[config.mk]
export PLATFORM = ihp-sg13g2
export DESIGN_NAME = imm_ext_pipe
export DESIGN_NICKNAME = d
export VERILOG_FILES = /design/src/rtl/imm_ext_pipe.sv
export SDC_FILE = /design/constraint.sdc
export NUM_CORES = 1
export LEC_CHECK = 0
export BUFFER_PORTS_ARGS = -buffer_cell sg13g2_buf_2
export CAP_MARGIN = 20
export CORE_UTILIZATION = 60
export DETAILED_ROUTE_END_ITERATION = 8
export HOLD_SLACK_MARGIN = 0.06
export PLACE_DENSITY = 0.87
export RECOVER_POWER = 100
export SETUP_SLACK_MARGIN = 0.02
export SLEW_MARGIN = 25
export SYNTH_ARGS = -nofsm -noshare
export SYNTH_HDL_FRONTEND = slang
export SYNTH_SLANG_ARGS = --single-unit
[constraint.sdc]
create_clock -name CLK -period 1.8 [get_ports CLK]
set_clock_uncertainty 0.1 [all_clocks]
set_input_delay 0.18 -clock CLK [delete_from_list [all_inputs] [get_ports CLK]]
set_output_delay 0.18 -clock CLK [all_outputs]
set_load 0.01 [all_outputs]
[src/rtl/imm_ext_pipe.sv]
// Immediate / load-data extension unit (SEXT, ZEXT, LUI, LB/LBU, LH/LHU, LW) for the MIPS datapath.
// Latency: STAGES cycles; extension is combinational into stage 0, then STAGES-1 plain register stages.
// Backpressure: elastic valid/ready pipe; ready ripples back combinationally, full throughput, no bubbles.
module imm_ext_pipe #(
    parameter int IN_WIDTH  = 16,
    parameter int OUT_WIDTH = 32,
    parameter int STAGES    = 2,
    localparam int OFF_W    = $clog2(OUT_WIDTH / 8)
) (
    input  logic                 CLK,
    input  logic                 RST,
    input  logic                 In_Valid,
    output logic                 In_Ready,
    input  logic [2:0]           Mode,
    input  logic [OUT_WIDTH-1:0] Data_IN,
    input  logic [OFF_W-1:0]     Byte_Off,
    output logic                 Out_Valid,
    input  logic                 Out_Ready,
    output logic [OUT_WIDTH-1:0] Ext_OUT,
    output logic                 Misalign,
    output logic [7:0]           Misalign_Cnt
);

    localparam int FILL_W = OUT_WIDTH - IN_WIDTH;

    logic [IN_WIDTH-1:0]  imm;
    logic [OFF_W+2:0]     byte_idx;
    logic [OFF_W+2:0]     half_idx;
    logic [7:0]           byte_lane;
    logic [15:0]          half_lane;
    logic [OUT_WIDTH-1:0] ext_res;
    logic                 ext_mis;

    // Per-stage state: valid, data, misalign flag; index STAGES-1 is the output stage.
    logic [STAGES-1:0]    v;
    logic [STAGES-1:0]    ms;
    logic [OUT_WIDTH-1:0] dq [STAGES];
    logic [STAGES-1:0]    load;

    assign imm      = Data_IN[IN_WIDTH-1:0];
    // Little-endian lane select; the half lane drops the low offset bit (floor lane).
    assign byte_idx = {Byte_Off, 3'b000};
    assign half_idx = {Byte_Off[OFF_W-1:1], 4'b0000};
    assign byte_lane = Data_IN[byte_idx +: 8];
    assign half_lane = Data_IN[half_idx +: 16];

    // Mode decode: extended value and misalignment flag for the incoming transfer.
    always_comb begin
        ext_res = '0;
        ext_mis = 1'b0;
        case (Mode)
            3'd0: ext_res = {{FILL_W{imm[IN_WIDTH-1]}}, imm};
            3'd1: ext_res = {{FILL_W{1'b0}}, imm};
            3'd2: ext_res = {imm, {FILL_W{1'b0}}};
            3'd3: ext_res = {{(OUT_WIDTH-8){byte_lane[7]}}, byte_lane};
            3'd4: ext_res = {{(OUT_WIDTH-8){1'b0}}, byte_lane};
            3'd5: begin
                ext_res = {{(OUT_WIDTH-16){half_lane[15]}}, half_lane};
                ext_mis = Byte_Off[0];
            end
            3'd6: begin
                ext_res = {{(OUT_WIDTH-16){1'b0}}, half_lane};
                ext_mis = Byte_Off[0];
            end
            default: begin
                ext_res = Data_IN;
                ext_mis = |Byte_Off;
            end
        endcase
    end

    // Stage k may load when any stage from k to the output has a hole, or the head leaves.
    always_comb begin
        load = '0;
        for (int k = 0; k < STAGES; k++) begin
            load[k] = Out_Ready;
            for (int j = 0; j < STAGES; j++) begin
                if (j >= k && !v[j]) begin
                    load[k] = 1'b1;
                end
            end
        end
    end

    assign In_Ready  = load[0];
    assign Out_Valid = v[STAGES-1];
    assign Ext_OUT   = dq[STAGES-1];
    assign Misalign  = ms[STAGES-1];

    // Pipe advance; payload only moves with a valid token so an empty output keeps its last value.
    always_ff @(posedge CLK) begin
        if (!RST) begin
            v            <= '0;
            ms           <= '0;
            Misalign_Cnt <= '0;
            for (int k = 0; k < STAGES; k++) begin
                dq[k] <= '0;
            end
        end else begin
            if (load[0]) begin
                v[0] <= In_Valid;
                if (In_Valid) begin
                    dq[0] <= ext_res;
                    ms[0] <= ext_mis;
                end
            end
            for (int k = 1; k < STAGES; k++) begin
                if (load[k]) begin
                    v[k] <= v[k-1];
                    if (v[k-1]) begin
                        dq[k] <= dq[k-1];
                        ms[k] <= ms[k-1];
                    end
                end
            end
            if (v[STAGES-1] && Out_Ready && ms[STAGES-1] && (Misalign_Cnt != 8'hFF)) begin
                Misalign_Cnt <= Misalign_Cnt + 8'd1;
            end
        end
    end

endmodule

==> run metrics, run 1 <==
PnR Total Power 3.85 mW; Antenna Cells 0; worst path bufs/invs 3; Layout Area Growth over Synthesis 27.5%; PwrDens roughly 420 nW/um^2; Synth Register Bits between 70 and 80; initial antenna violation count 0; Peak VDD IR around 11 mV; P_leak between 200 and 250 nW; final std cells w/o fill ~650; final wirelength between 15 and 20 mm; Max Cap Violations 0; Clk Latency, worst-skew pair approximately 0.33 ns; fin crit share 0.942; max-slew violation count 0; Yosys top cell by area dfrbpq_1; DR WL/cell between 20 and 30 um; Congestion Overflow GR 0; DR pass1 iterations 5; initial core utilization 0.628; Placed Cells between 500 and 600; worst slew pin tran roughly 0.42 ns; CTS tree built; placement-stage worst setup slack 0.355 ns; Seq/Total Area, Yosys 0.512; count leader, synth a22oi_1; clk sink count 76; Area contributors post-synth dfrbpq_1 51%, a22oi_1 11%, buf_1 4.8%, inv_1 4.2%, nand2_1 3.8%; final worst slack ~0.10 ns; CP dominant cell by count buf_1; Root Driver buf_4; Port Buffers slightly above 80; min-delay worst type input pin to flop; Netlist cell types 34; CP max-delay cell dlygate4sd3_1; Clock Path Buffers 2; Reg clk slew, reported paths 0.03 ns; pin count of the biggest net entering global routing 17; remaining antenna violation count 0; final core utilization 0.801; CP Cell Sequence nand3b_1 -> buf_1 -> nand3_1 -> a221oi_1 -> buf_1 -> a22oi_1 -> nand2b_1 -> dlygate4sd3_1; failing checks fanout limit; # DRC 0; number of global-route vias before repair roughly 3800; Final Critical Period around 1.7 ns; global-route wire length before repair between 20 and 30 mm; Die Ht about 150 um; hold_ws 0.0805 ns; syn avg cell area ~16 sq um; Slowest Stage Delay on Critical Path approximately 0.38 ns; status complete, but fails checks; die area 21100 sq um; critical path class flop to flop; core area 11600 sq um; via count ~4000; H-tree levels 4; CP top delay family buffers and inverters; routability cong. around 0.52; CP arrival between 1.5 and 2 ns; Nets a little under 700; drt via density between 6 and 7; Synth top cells by count 77 x a22oi_1, 76 x dfrbpq_1, 56 x inv_1, 48 x buf_1, 38 x nand2_1; Synth top area share 0.512; WP data required 1.92 ns; slew margin rel. 0.832; tap cells 0; Startpoint Class flop; total global-route track usage 0.108; 1st-iter DRT viols 419; synth warn 1; fmax ~0.59 GHz; cell area after synthesis ~7300 sq um; row cnt 28; max-fanout violation count 1; fraction of layout cells with a size suffix above 1 0.103; Final setup viols 0; Mapped Cells 455; number of CTS-inserted buffers 17; post-DP HPWL roughly 12 mm; I/O pin total between 80 and 90; die width 145 um; Critical Path Fanout Max 8; Setup crit end kind flop; hold violation count in the final report 0; Top FF cell, synth dfrbpq_1
-- power breakdown --
part | total (mW) | internal [mW] | switching (mW)
clock network | 1.12 | 0.676 | 0.440
registers | 2.40 | 2.37 | 0.0276
logic | 0.338 | 0.157 | 0.181
-- placed cells by master, fill, tap and decap left out, types with 2 or more instances in the layout --
cell type and n:
nor3_1 7, and4_1 2, buf_1 78, inv_1 60, buf_8 16, nor2_1 10, a221oi_1 2, a22oi_1 77
mux2_1 3, a21oi_1 23, nand2b_1 15, nand2_1 38, and2_1 12, o21ai_1 13, and3_1 3, a21o_1 3
dlygate4sd3_1 42, xnor2_1 4, tiehi 76, buf_4 2, nand3b_1 17, or2_1 8, nand3_1 15, dfrbpq_1 76
buf_2 41
-- final timing paths --
check / from / to / slack (ns) / cells after the start
setup / recovery: v[0]$_SDFFE_PN0P_ / dq[0][12]$_SDFFCE_PN0P_ / 0.10 / 8
hold / removal: Data_IN[23] / dq[0][23]$_SDFFCE_PN0P_ / 0.08 / 5
setup reg to reg: v[0]$_SDFFE_PN0P_ / dq[0][12]$_SDFFCE_PN0P_ / 0.10 / 8
hold reg to reg: dq[0][3]$_SDFFCE_PN0P_ / dq[0][35]$_SDFFCE_PN0P_ / 0.21 / 2
-- worst reg2reg max path: stages, from the launching register on --
cell and delay, ns:
dfrbpq_1 0.21, nand3b_1 0.23, buf_1 0.12, nand3_1 0.08, a221oi_1 0.05, buf_1 0.18, a22oi_1 0.15, nand2b_1 0.08
dlygate4sd3_1 0.38
-- sequential cells by signal, indices dropped and copies added, names as in the netlist --
name	cells
dq	64
Misalign_Cnt	8
ms	2
v	2
-- layout make-up --
cell class,instances,area [sq um]
Sequential cell,76,3720
Fill cell,468,2310
Inverter,57,316
Multi-Input combinational cell,260,2630
Timing Repair Buffer,162,1640
Tie cell,76,552
Clock inverter,4,21.8
Clock buffer,17,392
-- through the flow --
| step | setup TNS (ns) | instance area, sq um |
|---|---|---|
| 6_report | 0 | 9270 |
| 5_1_grt | -0.00195 | 9270 |
| 4_1_cts | 0 | 9310 |
| 3_5_place_dp | 0 | 8220 |
| 3_3_place_gp | 0 | 8220 |
| 2_1_floorplan | 0 | 7820 |
-- kinds of logic (layout without fill, tap and decap cells) --
group,count (synthesis),after routing,share of synthesized area
buffers and inverters,118,240,0.125
AND/OR/NAND/NOR,132,132,0.167
multiplexers,5,5,0.0155
flip-flops,76,76,0.512
XOR/XNOR,4,4,0.00799
AO/OA/AOI/OAI,119,119,0.171
other,1,76,0.000998
-- layer usage --
metal | wire (um) | track usage | part of all wire
Metal5 | 8 | 0 | 0.00048
Metal4 | 1350 | 0.00891 | 0.081
Metal3 | 6430 | 0.143 | 0.39
Metal2 | 8840 | 0.299 | 0.53
-- timing repair --
action	4_1_cts	5_1_grt
endpoints found under the setup margin	0	11
setup buffers	0	3
endpoints found under the hold margin	26	1
hold buffers	41	1
resized for setup	0	3
No activity file was read; power rests on OpenSTA's default activity.
==> run 2: changes to the inputs <==
--- a/config.mk
+++ b/config.mk
@@ -10,7 +10,7 @@
 export CORE_UTILIZATION = 60
 export DETAILED_ROUTE_END_ITERATION = 8
 export HOLD_SLACK_MARGIN = 0.06
-export PLACE_DENSITY = 0.87
+export PLACE_DENSITY = 0.88
 export RECOVER_POWER = 100
 export SETUP_SLACK_MARGIN = 0.02
 export SLEW_MARGIN = 25
==> run 2 against run 1 <==
Net effect:
- the run still ends with fanout limit unresolved
- non-clock buffer count is 3 higher
- fmax is 2.4% lower
- register-to-register slack worse by 0.04 ns
- final cell count is 0.46% higher
- hold slack worse by 0.013 ns
- critical path depth is 1 higher
- power hardly changed
- critical path type unchanged
- largest cell class unchanged
- largest power group unchanged
- highest routed layer unchanged
==> run metrics, run 2 (synthesis gave the netlist of run 1 again) <==
final wirelength between 15 and 20 mm; max-slew violation count 0; fraction of layout cells with a size suffix above 1 0.110; drt via density approximately 6; hold violation count in the final report 0; Largest Register dq; slew margin rel. 0.848; Metal3 WL around 6.4 mm; core area approximately 12000 sq um; CP arrival around 1.9 ns; post-DP HPWL between 10 and 15 mm; fin crit share 0.964; tap cells 0; Top Registers dq (64), Misalign_Cnt (8); # DRC 0; commonest non-fill, non-tap cell in the layout buf_1; I/O pin total 84; Clk Latency, worst-skew pair around 0.34 ns; P_leak about 210 nW; WL Metal2 8.49 mm; global-route wire length before repair between 20 and 30 mm; die width approximately 150 um; H-tree levels 4; total global-route track usage 0.106; dpl cell area between 8000 and 9000 sq um; DR pass1 iterations 4; Critical Path Fanout Max 7; final std cells w/o fill about 660; most frequent cells in the layout 79 x buf_1, 77 x a22oi_1, 76 x dfrbpq_1, 76 x tiehi, 60 x inv_1; Root Driver buf_4; Reg clk slew, reported paths around 0.03 ns; Startpoint Class flop; Congestion Overflow GR 0; clk sink count 76; initial antenna violation count 0; 1st-iter DRT viols around 410; number of CTS-inserted buffers 17; Final Critical Period about 1.7 ns; status complete, but fails checks; Setup crit end kind flop; DR WL/cell 25.3 um; Layout Area Growth over Synthesis 27.7%; pin count of the biggest net entering global routing 17; Nets between 600 and 700; Antenna Cells 0; worst slew pin tran approximately 0.38 ns; fmax 0.576 GHz; Peak VDD IR 4.56 mV; CTS tree built; failing checks fanout limit; remaining antenna violation count 0; WL Metal4 about 1.7 mm; Non-Filler Cell Area, Final between 9000 and 10000 sq um; die area roughly 21000 sq um; Port Buffers a little over 80; PwrDens roughly 410 nW/um^2; number of global-route vias before repair roughly 3800; Setup TNS Final 0 ns; initial core utilization 0.628; min-delay worst type input pin to flop; max-fanout violation count 1; routability cong. roughly 0.53; WP data required 1.91 ns; via count approximately 3900; Placed Cells 590; Final setup viols 0; Largest register FFs 64; critical path class flop to flop; Max Cap Violations 0; fill count roughly 450; row cnt 28; Clock Path Buffers 2; Die Ht ~150 um
## run 2: cell count changes in the layout (fill, tap and decap cells not counted), sizes merged
cell         previous run  this run
buf                   137       143
dlygate4sd3            42        39
## run 2: area by class of cell
| type | instances | area [sq um] | area share |
|---|---|---|---|
| tie cells | 76 | 552 | 0.0594 |
| flip-flops and latches | 76 | 3720 | 0.401 |
| repair buffers | 165 | 1650 | 0.178 |
| clock inverters | 4 | 21.8 | 0.00234 |
| multi-input cells | 260 | 2630 | 0.283 |
| clock buffers | 17 | 392 | 0.0422 |
| inverters | 57 | 316 | 0.0340 |
## run 2: per-layer routing
layer	vias to the layer above	global-route usage	share of wire
Metal4	4	0.0143	0.10
Metal3	246	0.145	0.39
Metal1	1917	-	-
Metal5	-	0	0.00018
Metal2	1782	0.285	0.51
## run 2: power by group
part	internal (mW)	total [mW]	switching, mW
sequential	2.37	2.40	0.0278
clock	0.676	1.11	0.439
combinational	0.157	0.340	0.183
## run 2: final timing paths
path,start,cells past startpoint,slack (ns),endpoint
min reg2reg,dq[0][0]$_SDFFCE_PN0P_,2,0.20,dq[0][32]$_SDFFCE_PN0P_
max reg2reg,v[1]$_SDFFE_PN0P_,9,0.06,dq[0][5]$_SDFFCE_PN0P_
max,v[1]$_SDFFE_PN0P_,9,0.06,dq[0][5]$_SDFFCE_PN0P_
min,Data_IN[22],5,0.07,dq[0][22]$_SDFFCE_PN0P_
## run 2: worst max-delay path, stage by stage (launching register included)
cell           delay [ns]
dfrbpq_1             0.20
nand3b_1             0.08
buf_4                0.12
buf_1                0.07
and3_1               0.23
nand3_1              0.11
buf_4                0.12
o21ai_1              0.10
nand3b_1             0.10
dlygate4sd3_1        0.38
## run 2: per-stage QoR
step,utilization,hold slack (ns),worst slack [ns],power (mW)
2_1_floorplan,-,0.178,0.647,2.59
3_3_place_gp,0.713,0.191,0.374,2.67
3_5_place_dp,0.713,0.192,0.290,2.68
4_1_cts,0.803,0.0663,0.0771,3.84
5_1_grt,0.802,0.0747,-0.0333,3.96
6_report,0.802,0.0680,0.0641,3.85
## run 2: repair_timing
item,4_1_cts,5_1_grt
resized for setup,0,4
setup buffers,0,5
endpoints found under the hold margin,22,1
hold buffers,38,1
setup endpoints to repair,0,15
==> run 3: changes to the inputs <==
--- a/config.mk
+++ b/config.mk
@@ -10,7 +10,7 @@
 export CORE_UTILIZATION = 60
 export DETAILED_ROUTE_END_ITERATION = 8
 export HOLD_SLACK_MARGIN = 0.06
-export PLACE_DENSITY = 0.88
+export PLACE_DENSITY = 0.83
 export RECOVER_POWER = 100
 export SETUP_SLACK_MARGIN = 0.02
 export SLEW_MARGIN = 25
==> run 3 against run 2 <==
Net effect:
- the flow still finishes with violations (fanout limit)
- critical endpoint is now dq[0][15]$_SDFFCE_PN0P_
- first-iteration DRC count is 43% lower
- sequential power barely moved
- power shrank 0.56%
- register-to-register slack gained 0.03 ns
- largest cell class unchanged
- flip-flop and latch count is the same
- highest routed layer unchanged
==> run metrics, run 3 (synthesis gave the netlist of run 1 again) <==
status complete, but fails checks; failing checks fanout limit; die area approximately 21000 sq um; Antenna Cells 0; remaining antenna violation count 0; Critical R2R Launch v[1]$_SDFFE_PN0P_; Congestion Overflow GR 0; tap cells 0; Peak VDD IR 5.05 mV; Setup crit end kind flop; total global-route track usage 0.0999; Non-Filler Cell Area, Final around 9200 sq um; Nets 685; pin count of the biggest net entering global routing 17; slew margin rel. 0.836; fraction of layout cells with a size suffix above 1 0.102; Startpoint Class flop; Largest Register dq; number of global-route vias before repair 3710; PwrDens approximately 420 nW/um^2; hold violation count in the final report 0; hold path depth 5; WHS Endpoint dq[0][16]$_SDFFCE_PN0P_; hold path start Data_IN[16]; CP arrival between 1.5 and 2 ns; P_leak 208 nW; I/O pin total 84; min-delay worst type input pin to flop; RSZ-0062 raised after global routing no; initial antenna violation count 0; routability cong. approximately 0.52; WP data required 1.91 ns; # DRC 0; final worst slack roughly 0.1 ns; global-route wire length before repair between 20 and 25 mm; via count 3778; dpl cell area ~8200 sq um; Largest register FFs 64; DR WL/cell ~24 um; clk sink count 76; 1st-iter DRT viols about 240; Critical Path Fanout Max 8; Setup TNS Final 0 ns; row cnt 28; Clock Path Buffers 2; worst slew pin tran a little over 0.4 ns; post-DP HPWL around 11 mm; fmax 0.588 GHz; r2r setup slk ~0.098 ns; Reg clk slew, reported paths approximately 0.030 ns; H-tree levels 4; Max Cap Violations 0; max-slew violation count 0; CTS tree built; final core utilization 0.791; Root Driver buf_4; Port Buffers 83; Reg2Reg Depth 8; Clk Latency, worst-skew pair about 0.33 ns; initial core utilization 0.628; Top Registers dq (64), Misalign_Cnt (8); most frequent cells in the layout 79 x buf_1, 77 x a22oi_1, 76 x dfrbpq_1, 76 x tiehi, 60 x inv_1; core area between 10000 and 15000 sq um; reg-to-reg endpoint dq[0][15]$_SDFFCE_PN0P_; fin crit share 0.946; Final Critical Period between 1.5 and 2 ns; die width ~150 um; Final setup viols 0; number of CTS-inserted buffers 17; max-fanout violation count 1; DR pass1 iterations 4; placement-stage worst setup slack 0.374 ns; Die Ht approximately 150 um; final wirelength roughly 15 mm; hold_ws about 0.065 ns; commonest non-fill, non-tap cell in the layout buf_1; drt via density 5.85; Layout Area Growth over Synthesis 26.0%; critical path class flop to flop
==> run 3: cell count changes in the layout (fill, tap and decap cells not counted) <==
cell           delta
buf_2             -3
nand2_1           +1
buf_4             -2
dlygate4sd3_1     -4
nand2_2           -1
==> run 3: through the flow <==
step                      power [mW]  cells
after global routing            3.95    646
final                           3.83    646
after detailed placement        2.68    587
after global placement          2.67    587
after floorplan                 2.59    530
after CTS                       3.84    643
==> run 3: report_power, final <==
| group | switching, mW | internal (mW) | total (mW) |
|---|---|---|---|
| Clock | 0.436 | 0.675 | 1.11 |
| Combinational | 0.173 | 0.149 | 0.323 |
| Sequential | 0.0262 | 2.37 | 2.40 |
==> run 3: area by class of cell <==
cell class / count / area, sq um
fill: 496 / 2420
multi-input combinational: 260 / 2630
tie: 76 / 552
timing repair buffer: 156 / 1530
sequential: 76 / 3720
clock inverter: 4 / 21.8
inverter: 57 / 316
clock buffer: 17 / 392
==> run 3: critical path, cell delays in order (launching register included) <==
cell           delay (ns)
dfrbpq_1             0.20
nand3b_1             0.06
buf_4                0.11
nand3_1              0.22
a221oi_1             0.15
buf_1                0.20
a22oi_1              0.09
nand2b_1             0.06
dlygate4sd3_1        0.38
==> run 3: worst max path at each step <==
stage	start	end	slack, ns	cells past startpoint
after detailed placement	Out_Ready	dq[0][0]$_SDFFCE_PN0P_	0.37	8
after CTS	v[1]$_SDFFE_PN0P_	dq[0][0]$_SDFFCE_PN0P_	0.05	8
after global placement	Mode[0]	dq[0][0]$_SDFFCE_PN0P_	0.41	7
after global routing	v[1]$_SDFFE_PN0P_	dq[0][12]$_SDFFCE_PN0P_	0.03	8
final	v[1]$_SDFFE_PN0P_	dq[0][15]$_SDFFCE_PN0P_	0.1	8
after floorplan	v[1]$_SDFFE_PN0P_	dq[0][21]$_SDFFCE_PN0P_	0.65	9
==> run 3: repair_timing <==
action | 4_1_cts | 5_1_grt
endpoints found under the setup margin | 0 | 12
hold buffers | 35 | 0
resized for setup | 0 | 3
setup buffers | 0 | 3
endpoints found under the hold margin | 20 | 0
==> run 3: routing by layer <==
layer   track usage  wire (um)
Metal2        0.264       8010
Metal4      0.00348        840
Metal5            0         23
Metal3        0.147       6360
